File: src/rtl/mem_stage_lsu_pkg.sv
// Shared definitions for the MEM-stage load/store unit: access size codes,
// FSM state encodings, bus widths and the access legality rule.
package mem_stage_lsu_pkg;

  localparam int XLEN = 32;
  localparam int BE_W = XLEN / 8;

  // funct3 access size / sign codes
  localparam logic [2:0] LSU_B  = 3'b000;
  localparam logic [2:0] LSU_H  = 3'b001;
  localparam logic [2:0] LSU_W  = 3'b010;
  localparam logic [2:0] LSU_BU = 3'b100;
  localparam logic [2:0] LSU_HU = 3'b101;

  // FSM state encodings
  localparam logic [1:0] ST_IDLE = 2'd0;
  localparam logic [1:0] ST_BUSY = 2'd1;
  localparam logic [1:0] ST_DONE = 2'd2;

  // An access is legal when its funct3 exists for its direction and the
  // address is naturally aligned to the access size.
  function automatic logic lsu_legal(input logic [2:0] funct3,
                                     input logic [1:0] off,
                                     input logic       is_store);
    logic ok;
    case (funct3)
      LSU_B:   ok = 1'b1;
      LSU_H:   ok = ~off[0];
      LSU_W:   ok = (off == 2'b00);
      LSU_BU:  ok = ~is_store;
      LSU_HU:  ok = ~is_store & ~off[0];
      default: ok = 1'b0;
    endcase
    lsu_legal = ok;
  endfunction

endpackage

File: src/rtl/mem_stage_lsu_load_align.sv
// Selects the addressed byte/half of a read word and sign/zero extends it.
module mem_stage_lsu_load_align
  import mem_stage_lsu_pkg::*;
(
  input  logic [XLEN-1:0] rdata,
  input  logic [1:0]      off,
  input  logic [2:0]      funct3,
  output logic [XLEN-1:0] data
);

  logic [7:0]  lanes [BE_W];
  logic [7:0]  byte_sel;
  logic [15:0] half_sel;

  for (genvar gi = 0; gi < BE_W; gi++) begin : g_lane
    assign lanes[gi] = rdata[8*gi +: 8];
  end

  // Pick the lane(s) and apply the extension the funct3 asks for.
  always_comb begin
    byte_sel = lanes[off];
    half_sel = off[1] ? rdata[31:16] : rdata[15:0];
    case (funct3)
      LSU_B:   data = {{24{byte_sel[7]}}, byte_sel};
      LSU_BU:  data = {24'h0, byte_sel};
      LSU_H:   data = {{16{half_sel[15]}}, half_sel};
      LSU_HU:  data = {16'h0, half_sel};
      default: data = rdata;
    endcase
  end

endmodule

File: src/rtl/mem_stage_lsu.sv
// MEM-stage load/store unit: issues one req/ack bus cycle per legal access,
// stalls the pipeline while it is outstanding and formats load data.
module mem_stage_lsu
  import mem_stage_lsu_pkg::*;
#(
  parameter int unsigned TIMEOUT_CYCLES = 255
) (
  input  logic            clk,
  input  logic            rst_n,
  input  logic [XLEN-1:0] mem_alu_result_i,
  input  logic [XLEN-1:0] mem_wdata_i,
  input  logic            mem_mem_read_i,
  input  logic            mem_mem_write_i,
  input  logic [2:0]      mem_funct3_i,
  output logic            dmem_req_o,
  output logic            dmem_we_o,
  output logic [XLEN-1:0] dmem_addr_o,
  output logic [XLEN-1:0] dmem_wdata_o,
  output logic [BE_W-1:0] dmem_be_o,
  input  logic            dmem_ack_i,
  input  logic [XLEN-1:0] dmem_rdata_i,
  output logic [XLEN-1:0] mem_rdata_o,
  output logic            lsu_stall_o,
  output logic            lsu_misalign_o,
  output logic            lsu_bus_err_o
);

  localparam logic [15:0] CNT_LAST = 16'(TIMEOUT_CYCLES - 1);

  logic [1:0]      state_reg;
  logic [15:0]     cnt_reg;
  logic [XLEN-1:0] addr_reg, wdata_reg, rdata_reg;
  logic [BE_W-1:0] be_reg;
  logic            we_reg, bus_err_reg;
  logic [2:0]      f3_reg;
  logic [1:0]      off_reg;

  logic            access, is_store, legal, start;
  logic [1:0]      off;
  logic [BE_W-1:0] be_next;
  logic [XLEN-1:0] wdata_next, load_fmt;

  // Read+write together is treated as a load.
  assign access   = mem_mem_read_i | mem_mem_write_i;
  assign is_store = mem_mem_write_i & ~mem_mem_read_i;
  assign off      = mem_alu_result_i[1:0];
  assign legal    = lsu_legal(mem_funct3_i, off, is_store);
  assign start    = (state_reg == ST_IDLE) & access & legal;

  // Store lane replication and byte enables; loads read the whole word.
  always_comb begin
    be_next    = 4'b1111;
    wdata_next = mem_wdata_i;
    if (is_store) begin
      case (mem_funct3_i)
        LSU_B: begin
          be_next    = 4'b0001 << off;
          wdata_next = {4{mem_wdata_i[7:0]}};
        end
        LSU_H: begin
          be_next    = 4'b0011 << {off[1], 1'b0};
          wdata_next = {2{mem_wdata_i[15:0]}};
        end
        default: begin
          be_next    = 4'b1111;
          wdata_next = mem_wdata_i;
        end
      endcase
    end
  end

  mem_stage_lsu_load_align u_align (
    .rdata  (dmem_rdata_i),
    .off    (off_reg),
    .funct3 (f3_reg),
    .data   (load_fmt)
  );

  // IDLE -> BUSY on a legal access, BUSY -> DONE on ack or timeout, DONE -> IDLE.
  always_ff @(posedge clk or negedge rst_n) begin
    if (!rst_n) begin
      state_reg   <= ST_IDLE;
      cnt_reg     <= '0;
      addr_reg    <= '0;
      wdata_reg   <= '0;
      rdata_reg   <= '0;
      be_reg      <= '0;
      we_reg      <= 1'b0;
      bus_err_reg <= 1'b0;
      f3_reg      <= '0;
      off_reg     <= '0;
    end else begin
      case (state_reg)
        ST_IDLE: begin
          bus_err_reg <= 1'b0;
          if (start) begin
            addr_reg  <= {mem_alu_result_i[XLEN-1:2], 2'b00};
            wdata_reg <= wdata_next;
            be_reg    <= be_next;
            we_reg    <= is_store;
            f3_reg    <= mem_funct3_i;
            off_reg   <= off;
            cnt_reg   <= '0;
            state_reg <= ST_BUSY;
          end
        end
        ST_BUSY: begin
          if (dmem_ack_i) begin
            // Ack beats a simultaneous timeout.
            if (!we_reg) rdata_reg <= load_fmt;
            state_reg <= ST_DONE;
          end else if (cnt_reg == CNT_LAST) begin
            rdata_reg   <= '0;
            bus_err_reg <= 1'b1;
            state_reg   <= ST_DONE;
          end else begin
            cnt_reg <= cnt_reg + 16'd1;
          end
        end
        default: begin
          // DONE: MEM/WB captures the result at this edge; the access still
          // visible on EX/MEM is not reissued.
          bus_err_reg <= 1'b0;
          state_reg   <= ST_IDLE;
        end
      endcase
    end
  end

  assign dmem_req_o     = (state_reg == ST_BUSY);
  assign dmem_we_o      = we_reg;
  assign dmem_addr_o    = addr_reg;
  assign dmem_wdata_o   = wdata_reg;
  assign dmem_be_o      = be_reg;
  assign mem_rdata_o    = rdata_reg;
  assign lsu_bus_err_o  = bus_err_reg;
  assign lsu_stall_o    = start | (state_reg == ST_BUSY);
  assign lsu_misalign_o = (state_reg == ST_IDLE) & access & ~legal;

endmodule

File: config.mk
export PLATFORM = asap7
export DESIGN_NAME = mem_stage_lsu
export DESIGN_NICKNAME = d
export VERILOG_FILES = /design/src/rtl/mem_stage_lsu_pkg.sv /design/src/rtl/mem_stage_lsu_load_align.sv /design/src/rtl/mem_stage_lsu.sv
export SDC_FILE = /design/constraint.sdc
export NUM_CORES = 1
export LEC_CHECK = 0
export ABC_AREA = 1
export BUFFER_PORTS_ARGS = -buffer_cell BUFx2_ASAP7_75t_R
export CAP_MARGIN = 20
export CORE_MARGIN = 1
export CORE_UTILIZATION = 56
export CORNER = WC
export CTS_CLUSTER_DIAMETER = 20
export DETAILED_ROUTE_END_ITERATION = 10
export PLACE_DENSITY = 0.95
export SLEW_MARGIN = 20
export SYNTH_ARGS = -nofsm -noshare
export SYNTH_HDL_FRONTEND = slang
export SYNTH_SLANG_ARGS = --single-unit
File: constraint.sdc
# times in ps, capacitances in fF
create_clock -name clk -period 700 [get_ports clk]
set_input_delay 140 -clock clk [delete_from_list [all_inputs] [get_ports clk]]
set_output_delay 140 -clock clk [all_outputs]
set_load 2 [all_outputs]
# [After elaboration in Yosys (flattened, before gate mapping)]
# Cells that the tools add are included.
[word_totals] ff_bits=123 latchBits=0 mem_bits_rw=0 romBits=0 input_bits=104 output_inout_bits=105 word_cells=76 n_memories=0
[op_classes] add_sub_neg=1 mul=0 div=0 order_cmp=1 n_eq_ne=15 n_shift=2 n_mux=24 bitwise=12 reduce_logical=11
[op_table] cell="32-bit two-way mux" count=4
[op_table] cell="32-bit one-hot mux with 4 select lines" count=1
[op_table] cell="16-bit two-way mux" count=4
[op_table] cell="32-bit one-hot mux with 2 select lines" count=1
[op_table] cell="16-bit one-hot mux with 2 select lines" count=1
[op_table] cell="16-bit by 1-bit adder with 16-bit output (second input constant)" count=1
[op_table] cell="8-bit binary-select mux with 2-bit select" count=1
[op_table] cell="16-bit by 8-bit equality test with 1-bit output (second input constant)" count=1
[op_table] cell="8-bit two-way mux" count=2
[op_table] cell="3-bit equality test (second input constant)" count=4
[op_table] cell="2-bit != test (second input constant)" count=4
[op_table] cell="4-bit one-hot mux with 2 select lines" count=1
[op_table] cell="3-bit by 1-bit equality test with 1-bit output (second input constant)" count=2
[op_table] cell="3-bit zero test" count=2
[op_table] cell="2-bit two-way mux" count=3
[op_table] cell="2-bit AND reduction" count=3
[op_table] cell="1-bit AND" count=5
[op_table] cell="1-bit one-hot mux with 5 select lines" count=1
[op_table] cell="2-bit zero test" count=2
[op_table] cell="4-bit two-way mux" count=1
[op_table] cell="1-bit inverter" count=4
[op_table] cell="2-bit one-hot mux with 2 select lines" count=1
[op_table] cell="4-bit AND reduction" count=1
[op_table] cell="2-bit nonzero test" count=2
[op_table] cell="11 further kinds" count=14

# [Logic depth before layout (Yosys ltp)]
# Gate-level depths: netlist of the first run.
[depth] depth_word=8 ltp_mapped=11 depth_no_buf=8

# [By module]
# Synthesis of the first run repeated with hierarchy kept, for this count alone.
[hier_totals] cells_unflattened=864 area_unflattened_um2=113.360
[by_module_without_submodules] mod="mem_stage_lsu" instances=1 cells_each=719 area_per_inst_um2=97.278 seq_area_each_um2=46.627
[by_module_without_submodules] mod="mem_stage_lsu_load_align" instances=1 cells_each=145 area_per_inst_um2=16.082 seq_area_each_um2=0.000

# [Worst setup path before layout of the first run]
# Ideal clock, no wire load.
[synth_path] path_type="input to output" from="input mem_funct3_i[2]" to="output lsu_stall_o" t_arrival_ps=391.4 required_ps=560.0 slack_ps=168.6 path_stages=9 path_buffers=3 path_cell_list="NOR2x2 -> AND2x2 -> BUFx6f -> INVx2 -> OAI21x1 -> OAI21x1 -> BUFx6f -> BUFx2 -> NAND2x1"
[synth_between] elab_chain_cells=4 word_cells_on_any_way=8 cone_classes="4 x eq/ne; 1 x mux; 2 x bitwise; 1 x reduce/logical"
[synth_rtl] item="from (decl)" line="mem_stage_lsu.sv:14" source="input logic [2:0] mem_funct3_i,"
[synth_rtl] item="3-bit equality test, or another cell as far along" line="mem_stage_lsu_pkg.sv:26" source="case (funct3)"
[synth_rtl] item="1-bit one-hot mux with 5 select lines (*)" line="mem_stage_lsu_pkg.sv:26"
[synth_rtl] item="1-bit AND (*)" line="mem_stage_lsu.sv:48" source="assign start = (state_reg == ST_IDLE) & access & legal;"
[synth_rtl] item="1-bit bitwise OR (*)" line="mem_stage_lsu.sv:137" source="assign lsu_stall_o = start | (state_reg == ST_BUSY);"
[synth_rtl] item="to (decl)" line="mem_stage_lsu.sv:23" source="output logic lsu_stall_o,"
# Mark *: on every way between the ends. The rest lies on a longest branch, timed or not.

# [Worst setup path after layout of the first run]
[layout_path] from="register state_reg[1]" to="output dmem_req_o"
[layout_between] elab_chain_cells=1
[layout_rtl] item="from (decl)" line="mem_stage_lsu.sv:30" source="logic [1:0] state_reg;"
[layout_rtl] item="from (signal assigned)" line="mem_stage_lsu.sv:82" source="state_reg <= ST_IDLE;"
[layout_rtl] item="from (signal assigned)" line="mem_stage_lsu.sv:104" source="state_reg <= ST_BUSY;"
[layout_rtl] item="from (signal assigned)" line="mem_stage_lsu.sv:111" source="state_reg <= ST_DONE;"
[layout_rtl] item="2-bit by 1-bit equality test with 1-bit output" line="mem_stage_lsu.sv:130" source="assign dmem_req_o = (state_reg == ST_BUSY);"
[layout_rtl] item="to (decl)" line="mem_stage_lsu.sv:15" source="output logic dmem_req_o,"
# Every way passes these cells.

==> summary.md, run 1 <==
| Metric | Value |
|---|---|
| Outcome | `finished clean` |
| Delay-heaviest family, CP | `buffers and inverters` |
| Fill cells | `roughly 900` |
| Routing usage on M2 | `between 20% and 30%` |
| Xor and xnor area share after synthesis | `0.590%` |
| Slew Viols, Final | `0` |
| IO Pins | `approximately 210` |
| CTS tree | `done` |
| Vias in the first global route | `just under 8,000` |
| M3 usage in global routing | `23.6%` |
| Core area | `191 um2` |
| Initial core utilization | `a little under three fifths` |
| Relative slew slack | `approximately 29%` |
| DRT antenna net count | `0` |
| Simple-Gate Fraction of Synth Area | `23.9%` |
| Total wire length | `approximately 2400 um` |
| Reg clk slew, reported paths | `roughly 21 ps` |
| RSZ-0062 raised after global routing | `no` |
| Cell count after synthesis | `806` |
| Highest clock rate | `1660 MHz` |
| Clock skew | `around 8.8 ps` |
| Synth cell types | `30` |
| Latest clock arrival within the worst-skew pair | `124 ps` |
| Vias | `between 8,000 and 9,000` |
| Most frequent cells in the layout | `BUFx2 (216), NAND2x1 (142), INVx1 (140), DFFASRHQNx1 (123), TIEHIx1 (123)` |
| Commonest non-fill, non-tap cell in the layout | `BUFx2` |
| Largest family of logic cells by synthesized area | `simple AND/OR/NAND/NOR gates` |
| Routed length per instance | `1.89 um` |
| Total power | `0.000862 W` |
| Worst Setup Start Kind | `flop` |
| Yosys reg bits | `123` |
| Register Area | `between 40 and 50 um2` |
| Final period util | `between 80% and 90%` |
| Vias per cell | `6.50` |
| Residual DRC | `0` |
| Crit path kind | `flop to output port` |
| Finished Core Util | `between 70 and 80%` |
| CP Capture Type | `output port` |
| GRT Residual Overflow | `0` |
| Setup Fix Bufs, Post-CTS | `0` |
| Dpl hpwl | `1840 um` |
| Final nets | `1,236` |
| Hold/Removal Path Class | `primary input to async pin` |
| Post-synthesis sequential area ratio | `42.9%` |
| GRT Total Usage | `between 10 and 15%` |
| Buf+Inv Stages, Crit Path | `2` |
| CP peak stage delay | `about 100 ps` |
| H-Tree Depth | `4` |
| CP Cell Sequence | `NAND2x1 -> INVx1 -> BUFx2` |
| DIE AREA | `roughly 250 um2` |
| First-pass DRT Iterations | `4` |
| Post-Syn Area per Cell | `approximately 0.13 um2` |
| Worst Path Required | `~560 ps` |
| Number of port buffers | `between 200 and 250` |
| Largest net degree at the start of global routing | `80` |
| CTS Buf Count | `17` |
| Synth warn | `1` |
| GPL Wtd Cong | `around 0.57` |
| Maximum vdd drop | `0.00227 V` |
| Setup TNS | `0 ps` |
| Final setup viols | `0` |
| Multi-input logic area | `51.8 um2` |
| Crit path max fanout | `10` |
| Post-cts sizing count | `0` |
| Clock sinks | `123` |
| PD cells | `approximately 6300 nW/um2` |
| Placement Rows | `51` |
| Final Hold Fails | `0` |
| Least-Margin Pin Slew | `about 230 ps` |
| Share of cells above drive strength 1 | `~30%` |
| Antenna diodes | `0` |
| CTS Buffer Depth | `2` |
| Critical Path Slowest Stage Cell | `DFFASRHQNx1` |
| P_leak | `roughly 1300 nW` |
| Root Buffer | `BUFx4` |
| P&R area growth vs syn | `25.2%` |
| 1st-iter DRT viols | `about 150` |
| Global-route wire length before repair | `~3700 um` |
| Die H | `about 16 um` |
| Die X | `approximately 16 um` |
| Max-cap violation count | `0` |
| Busiest grt layer | `M2` |
| Cell Area, Synth | `around 110 um2` |
| Critical path arrival | `about 460 ps` |
| Hold_buf cts | `0` |
| Period minus WS final | `roughly 600 ps` |
| Synthesized-area fraction occupied by adder cells | `0%` |
| Compound-gate portion of the synthesized area | `around 23%` |
| Global routing usage on M4 | `under 10%` |
-- metrics by stage --
step / cells / hold slack (ps) / instance area, um2 / worst slack (ps)
finish: 1247 / 19.4 / 136 / 98.4
detailed placement: 1209 / 81.9 / 130 / 81.5
CTS: 1241 / 47.9 / 135 / 92.8
global placement: 1209 / 81.5 / 130 / 93.3
floorplan: 929 / 78.8 / 114 / 169
global route: 1247 / 11.4 / 136 / 74.7
-- worst paths after layout --
path	start	to	slack (ps)	depth (start not counted)
max	state_reg[1]	dmem_req_o	98	3
min in group clk	mem_alu_result_i[26]	dmem_addr_o[26]	49	2
max reg2reg	cnt_reg[3]	cnt_reg[14]	169	9
max in group asynchronous	rst_n	dmem_addr_o[4]	541	2
min	rst_n	dmem_addr_o[31]	19	1
min reg2reg	dmem_wdata_o[9]	dmem_wdata_o[9]	81	1
-- area by class of cell --
class                   instances  share of cell area [%]
clock inverters                11                   0.910
tie cells                     125                    4.01
clock buffers                  21                    2.93
multi-input cells             493                    38.0
well taps                     102                    2.18
inverters                     147                    4.85
repair buffers                225                    12.8
flip-flops and latches        123                    34.2
-- cells by family after synthesis --
| family | after synthesis |
|---|---|
| and+or+nand+nor | 265 |
| AOI/OAI and AO/OA | 224 |
| buffers and inverters | 188 |
| DFF | 123 |
| xor gates and xnor gates | 4 |
| other | 2 |
-- where the power goes --
part	internal [W]	total, W	switching, W	leakage [nW]
combinational	0.000169	0.000389	0.000219	908
clock	0.0000988	0.000172	0.0000731	98.4
sequential	0.000251	0.000301	0.0000498	284
-- cells in the mapped netlist --
cell	number	area share, %
AND2x2	36	2.9
AND3x1	2	0.16
AND4x1	1	0.094
AO21x1	41	3.3
AO22x1	8	0.96
AOI211x1	1	0.16
AOI21x1	8	0.86
AOI22x1	15	2.0
BUFx2	18	1.2
BUFx3	15	1.2
BUFx4f	2	0.21
BUFx6f	6	0.80
DFFASRHQNx1	123	43
INVx1	141	5.7
INVx2	5	0.27
INVx5	1	0.094
NAND2x1	142	11
NAND2x2	3	0.40
NAND3x1	33	4.9
NOR2x1	42	3.4
NOR2x2	2	0.27
NOR3x1	1	0.15
OA21x2	32	3.0
OAI21x1	116	12
OAI22x1	3	0.40
OR3x1	2	0.16
OR4x1	1	0.094
TIEHIx1	1	0.040
TIELOx1	1	0.040
XOR2x2	4	0.59
-- layer usage --
metal	wire length (um)	part of all wire, %
M2	728	31
M3	1180	50
M4	319	13
M5	135	5.7
M6	1	0.042
M7	0	0
No activity file was read; power rests on OpenSTA's default activity.
==> inputs of run 2 (changes only) <==
- PLACE_DENSITY: 0.95 -> 0.94
==> summary.md, run 2 (synthesis gave the netlist of run 1 again) <==
| Metric | Value |
|---|---|
| Post-cts sizing count | `0 (unchanged)` |
| RSZ-0062 raised after global routing | `no` |
| Placement Rows | `51 (unchanged)` |
| Critical path arrival | `469 ps (+7 ps)` |
| DRT M2 WL | `744 um (+2.2%)` |
| CP Capture Type | `output port` |
| Cells after DPL | `1,207 (-0.17%)` |
| Vias per cell | `6.63 (+2.0%)` |
| P_leak | `1290 nW (-0.11%)` |
| Setup Fix Bufs, Post-CTS | `0 (unchanged)` |
| Routed length per instance | `1.92 um (+1.4%)` |
| DIE AREA | `254 um2 (unchanged)` |
| Slew Viols, Final | `0 (unchanged)` |
| Vias | `8,254 (+1.9%)` |
| Worst Setup Start Kind | `flop` |
| Root Buffer | `BUFx4` |
| Least-Margin Pin Slew | `228 ps (+0.134 ps)` |
| PD cells | `6340 nW/um2 (+0.13%)` |
| M3 wire length | `1160 um (-1.6%)` |
| Die H | `15.9 um (unchanged)` |
| GPL Wtd Cong | `0.573 (+0.39%)` |
| Latest clock arrival within the worst-skew pair | `123 ps (about the same)` |
| Most frequent cells in the layout | `BUFx2 (210), NAND2x1 (142), INVx1 (140), DFFASRHQNx1 (123), TIEHIx1 (123)` |
| Period minus WS final | `609 ps (+7.24 ps)` |
| Reg clk slew, reported paths | `23 ps (+2 ps)` |
| Number of port buffers | `206 (unchanged)` |
| Share of cells above drive strength 1 | `29.7% (-0.12 points)` |
| Crit path max fanout | `10 (unchanged)` |
| Final Hold Fails | `0 (unchanged)` |
| Total wire length | `2390 um (+1.3%)` |
| Largest net degree at the start of global routing | `80 (unchanged)` |
| Wire length on M4 | `335 um (+5.0%)` |
| Crit path kind | `flop to output port` |
| Max-cap violation count | `0 (unchanged)` |
| Commonest non-fill, non-tap cell in the layout | `BUFx2` |
| GRT Total Usage | `11.6% (-0.012 points)` |
| Non-Filler Instances | `1,245 (-0.16%)` |
| Clock sinks | `123 (unchanged)` |
| Hold_buf cts | `0 (unchanged)` |
| CTS Buffer Depth | `2 (unchanged)` |
| P&R area growth vs syn | `25.4%` |
| Setup TNS | `0 ps (unchanged)` |
| First-pass DRT Iterations | `4 (unchanged)` |
| Highest clock rate | `1640 MHz (-1.2%)` |
| Maximum vdd drop | `0.00251 V (+11%)` |
| Relative slew slack | `28.7% (-0.042 points)` |
| Outcome | `finished clean` |
| Core area | `191 um2 (unchanged)` |
| Reg2Reg Setup Slack | `150 ps (-20 ps)` |
| Clock skew | `8.33 ps (-0.454 ps)` |
| Final nets | `1,234 (-0.16%)` |
| Die X | `15.9 um (unchanged)` |
| Final setup viols | `0 (unchanged)` |
| Dpl hpwl | `1820 um (-1.4%)` |
| Antenna diodes | `0 (unchanged)` |
| GRT Residual Overflow | `0 (unchanged)` |
| DRT antenna net count | `0 (unchanged)` |
| Hold/Removal Path Class | `primary input to async pin` |
| IO Pins | `209 (unchanged)` |
| H-Tree Depth | `4 (unchanged)` |
| Final period util | `87.0% (+1.0 points)` |
| Worst Path Required | `560 ps (about the same)` |
| Residual DRC | `0 (unchanged)` |
| CTS tree | `done` |
| CTS Buf Count | `17 (unchanged)` |
| Global-route wire length before repair | `3720 um (-0.75%)` |
| Initial core utilization | `56.9% (unchanged)` |
| Vias in the first global route | `7,731 (-1.5%)` |
| 1st-iter DRT viols | `200 (+30%)` |
==> run 2: cell types whose count changed in the layout (fill, tap and decap cells not counted), sizes merged <==
cell / change
BUF: -4
CKINVDC: +2
==> run 2: final cells by class <==
cell class | count | area [um2]
Clock buffer | 19 | 3.78
Fill cell | 930 | 54.6
Inverter | 147 | 6.60
Tap cell | 102 | 2.97
Timing Repair Buffer | 223 | 17.3
Tie cell | 125 | 5.47
Clock inverter | 13 | 1.92
Multi-Input combinational cell | 493 | 51.8
Sequential cell | 123 | 46.6
==> run 2: report_power, final <==
part,switching [W],internal [W],leakage [nW],total [W]
sequential,0.0000492,0.000251,284,0.000300
clock,0.0000765,0.0000970,99.7,0.000174
combinational,0.000221,0.000169,906,0.000391
==> run 2: worst paths after layout <==
kind,cells after the start,to,startpoint
setup / recovery,4,dmem_req_o,state_reg[0]
hold / removal,1,dmem_wdata_o[25],rst_n
setup reg to reg,6,mem_rdata_o[11],state_reg[0]
hold reg to reg,1,dmem_wdata_o[15],dmem_wdata_o[15]
max in group asynchronous,3,dmem_addr_o[2],rst_n
min in group clk,2,dmem_addr_o[22],mem_alu_result_i[22]
==> run 2: critical path, stage by stage (launching register included) <==
cell	delay, ps
DFFASRHQNx1	95
INVx1	21
NAND2x1	72
INVx1	94
BUFx2	61
==> run 2: stage by stage <==
stage | util (%) | worst slack [ps] | hold WS [ps] | area [um2] | total power (W)
finish | 71.4 | 91.1 | 23.6 | 136 | 0.000865
global route | 71.4 | 65.9 | 18.0 | 136 | 0.000895
CTS | 70.8 | 96.4 | 47.4 | 135 | 0.000861
detailed placement | 67.8 | 90.2 | 82.1 | 130 | 0.000688
global placement | 67.8 | 99.9 | 81.4 | 130 | 0.000680
floorplan | - | 169 | 78.8 | 114 | 0.000578
==> run 2: per-layer routing <==
| metal | part of all wire (%) | track usage (%) |
|---|---|---|
| M6 | 0 | 0 |
| M2 | 31 | 25.0 |
| M7 | 0 | 0 |
| M3 | 48 | 23.1 |
| M5 | 6.4 | 4.77 |
| M4 | 14 | 4.13 |
==> inputs of run 3 (changes only) <==
- ABC_AREA: 1 -> default
- PLACE_DENSITY: 0.94 -> 0.95
==> summary.md, run 3 <==
| Metric | Value |
|---|---|
| GRT Total Usage | `12.2% (+0.60 points)` |
| CTS tree | `done` |
| Die X | `15.3 um (-3.8%)` |
| Maximum vdd drop | `0.00265 V (+5.3%)` |
| Clock skew | `7.34 ps (-0.992 ps)` |
| Ys async rst share | `100% (unchanged)` |
| Predominant post-synthesis flop cell | `DFFASRHQNx1` |
| Relative slew slack | `24.7% (-4.0 points)` |
| Yosys top cell by area | `DFFASRHQNx1` |
| CTS Buf Count | `17 (unchanged)` |
| Least-Margin Pin Slew | `241 ps (+12.9 ps)` |
| GPL Wtd Cong | `0.588 (+2.7%)` |
| DRT antenna net count | `0 (unchanged)` |
| Reg clk slew, reported paths | `22 ps (about the same)` |
| Cell count after synthesis | `721 (-11%)` |
| Synth top area share | `46.8% (+3.9 points)` |
| GRT Residual Overflow | `0 (unchanged)` |
| Post-Syn Area per Cell | `0.138 um2 (+2.4%)` |
| Int Pwr | `0.000567 W (+9.8%)` |
| Die H | `15.3 um (-3.8%)` |
| Sw power | `0.000312 W (-10%)` |
| M3 wire length | `1080 um (-6.8%)` |
| Post-cts sizing count | `0 (unchanged)` |
| DRT M2 WL | `713 um (-4.2%)` |
| Critical Path Slowest Stage Cell | `DFFASRHQNx1` |
| Max-cap violation count | `0 (unchanged)` |
| Yosys reg bits | `123 (unchanged)` |
| Critical path arrival | `471 ps (+2 ps)` |
| PD cells | `6940 nW/um2 (+9.6%)` |
| Cell Area, Synth | `99.7 um2 (-8.4%)` |
| Worst Path Required | `560 ps (about the same)` |
| Most frequent cell after synthesis | `INVx1` |
| Placement Rows | `49 (-3.9%)` |
| H-Tree Depth | `4 (unchanged)` |
| RSZ-0062 raised after global routing | `no` |
| CTS Buffer Depth | `2 (unchanged)` |
| Period minus WS final | `611 ps (+2.05 ps)` |
| Switching share of power | `35.4% (-4.7 points)` |
| Synth area leaders | `DFFASRHQNx1 (47%), AO21x1 (6.6%), AND3x1 (6.0%)` |
| Dpl hpwl | `1680 um (-7.4%)` |
| Setup slack after layout | `89.1 ps (-2.05 ps)` |
| Fin area | `127 um2 (-7.1%)` |
| CP peak stage delay | `111 ps (+17 ps)` |
| Routed length per instance | `2.05 um (+6.9%)` |
| CP Capture Type | `output port` |
| Share of cells above drive strength 1 | `36.1% (+6.4 points)` |
| DP Worst Slack | `101 ps (+10.6 ps)` |
| Hold/Removal Path Class | `primary input to async pin` |
| Core area | `176 um2 (-8.0%)` |
| Final setup viols | `0 (unchanged)` |
| Final Hold Fails | `0 (unchanged)` |
| DIE AREA | `235 um2 (-7.4%)` |
| Initial core utilization | `56.7% (-0.23 points)` |
| Wire length on M4 | `431 um (+29%)` |
| Final period util | `87.3% (+0.29 points)` |
| Worst Setup Start Kind | `flop` |
| Post-synthesis sequential area ratio | `46.8% (+3.9 points)` |
| Synth warn | `1 (unchanged)` |
| Latest clock arrival within the worst-skew pair | `122 ps (about the same)` |
| Antenna diodes | `0 (unchanged)` |
| Hold_buf cts | `0 (unchanged)` |
| Clock sinks | `123 (unchanged)` |
| Global-route wire length before repair | `3640 um (-2.2%)` |
| P_leak | `1230 nW (-4.8%)` |
| Vias | `8,097 (-1.9%)` |
| Clock power frac | `20.6% (+0.5 points)` |
| Final nets | `1,139 (-7.7%)` |
| Vias per cell | `7.07 (+6.7%)` |
| Most frequent cells in the layout | `BUFx2 (212), INVx1 (123), DFFASRHQNx1 (123), TIEHIx1 (123), AO21x1 (74)` |
| Highest clock rate | `1640 MHz (-0.34%)` |
| Crit path kind | `flop to output port` |
| Root Buffer | `BUFx4` |
| Vias in the first global route | `7,443 (-3.7%)` |
| Placed instance area | `120 um2 (-7.4%)` |
| P&R area growth vs syn | `27.3%` |
| Residual DRC | `0 (unchanged)` |
| Top cells by count, synth | `INVx1 (124), DFFASRHQNx1 (123), AO21x1 (75)` |
| Setup Fix Bufs, Post-CTS | `0 (unchanged)` |
| Setup TNS | `0 ps (unchanged)` |
| Number of port buffers | `206 (unchanged)` |
| Slew Viols, Final | `0 (unchanged)` |
| IO Pins | `209 (unchanged)` |
| Combinational Power Share | `46.0% (+0.8 points)` |
| Outcome | `finished clean` |
| Synth cell types | `38 (+27%)` |
| Commonest non-fill, non-tap cell in the layout | `BUFx2` |
| 1st-iter DRT viols | `260 (+30%)` |
| CP Cell Sequence | `OA211x2 -> NAND3x1 -> AO21x2 -> NAND2x1 -> OR2x2 -> BUFx2` |
| Buf+Inv Stages, Crit Path | `1 (-2)` |
| Flop pwr share | `33.4% (-1.3 points)` |
| Delay-heaviest family, CP | `compound AO/OA/AOI/OAI gates` |
| First-pass DRT Iterations | `4 (unchanged)` |
| Crit path max fanout | `4 (-6)` |
| Largest net degree at the start of global routing | `80 (unchanged)` |
| Total wire length | `2350 um (-1.7%)` |
[run 3: power groups by stage]
stage / clock network (W) / registers [W] / logic, W
final: 0.000182 / 0.000294 / 0.000405
after global routing: 0.000188 / 0.000297 / 0.000424
after CTS: 0.000182 / 0.000294 / 0.000402
after detailed placement: 0 / 0.000296 / 0.000400
after global placement: 0 / 0.000295 / 0.000395
after floorplan: 0 / 0.000290 / 0.000294
[run 3: layout make-up]
class | count | area [um2]
clock buffers | 25 | 4.81
repair buffers | 223 | 17.5
well taps | 98 | 2.86
clock inverters | 6 | 0.569
fillers | 789 | 48.9
multi-input cells | 421 | 43.6
inverters | 124 | 5.44
flip-flops and latches | 123 | 46.6
tie cells | 125 | 5.47
[run 3: worst paths after layout]
check / depth (start not counted) / slack [ps] / to / startpoint
setup / recovery: 6 / 89 / lsu_stall_o / state_reg[0]
hold / removal: 1 / 12 / mem_rdata_o[21] / rst_n
setup reg to reg: 7 / 167 / mem_rdata_o[21] / off_reg[1]
hold reg to reg: 2 / 99 / mem_rdata_o[14] / mem_rdata_o[14]
max in group asynchronous: 3 / 516 / dmem_addr_o[27] / rst_n
min in group clk: 2 / 46 / dmem_addr_o[15] / mem_alu_result_i[15]
[run 3: per-layer routing]
metal | global-route usage [%] | vias up | part of all wire, %
M7 | 0 | - | 0
M5 | 4.32 | 0 | 5.4
M1 | - | 2938 | -
M3 | 22.9 | 811 | 46
M6 | 0 | 0 | 0
M2 | 26.6 | 4220 | 30
M4 | 6.59 | 128 | 18
[run 3: logic make-up (layout without fill, tap and decap cells)]
| group | after synthesis | after routing | synth area share, % |
|---|---|---|---|
| compound gates | 225 | 225 | 25.5 |
| simple gates | 193 | 193 | 17.7 |
| flops | 123 | 123 | 46.8 |
| other cells | 2 | 125 | 0.0878 |
| xor+xnor | 3 | 3 | 0.483 |
| buf+inv | 175 | 378 | 9.38 |
[run 3: stage by stage]
| step | power (W) | instances | hold slack (ps) | utilization, % |
|---|---|---|---|---|
| final | 0.000880 | 1145 | 12.5 | 72.2 |
| after global routing | 0.000909 | 1145 | 4.57 | 72.2 |
| after CTS | 0.000878 | 1139 | 44.2 | 71.3 |
| after detailed placement | 0.000696 | 1108 | 96.8 | 68.3 |
| after global placement | 0.000690 | 1108 | 97.4 | 68.3 |
| after floorplan | 0.000584 | 844 | 93.6 | - |
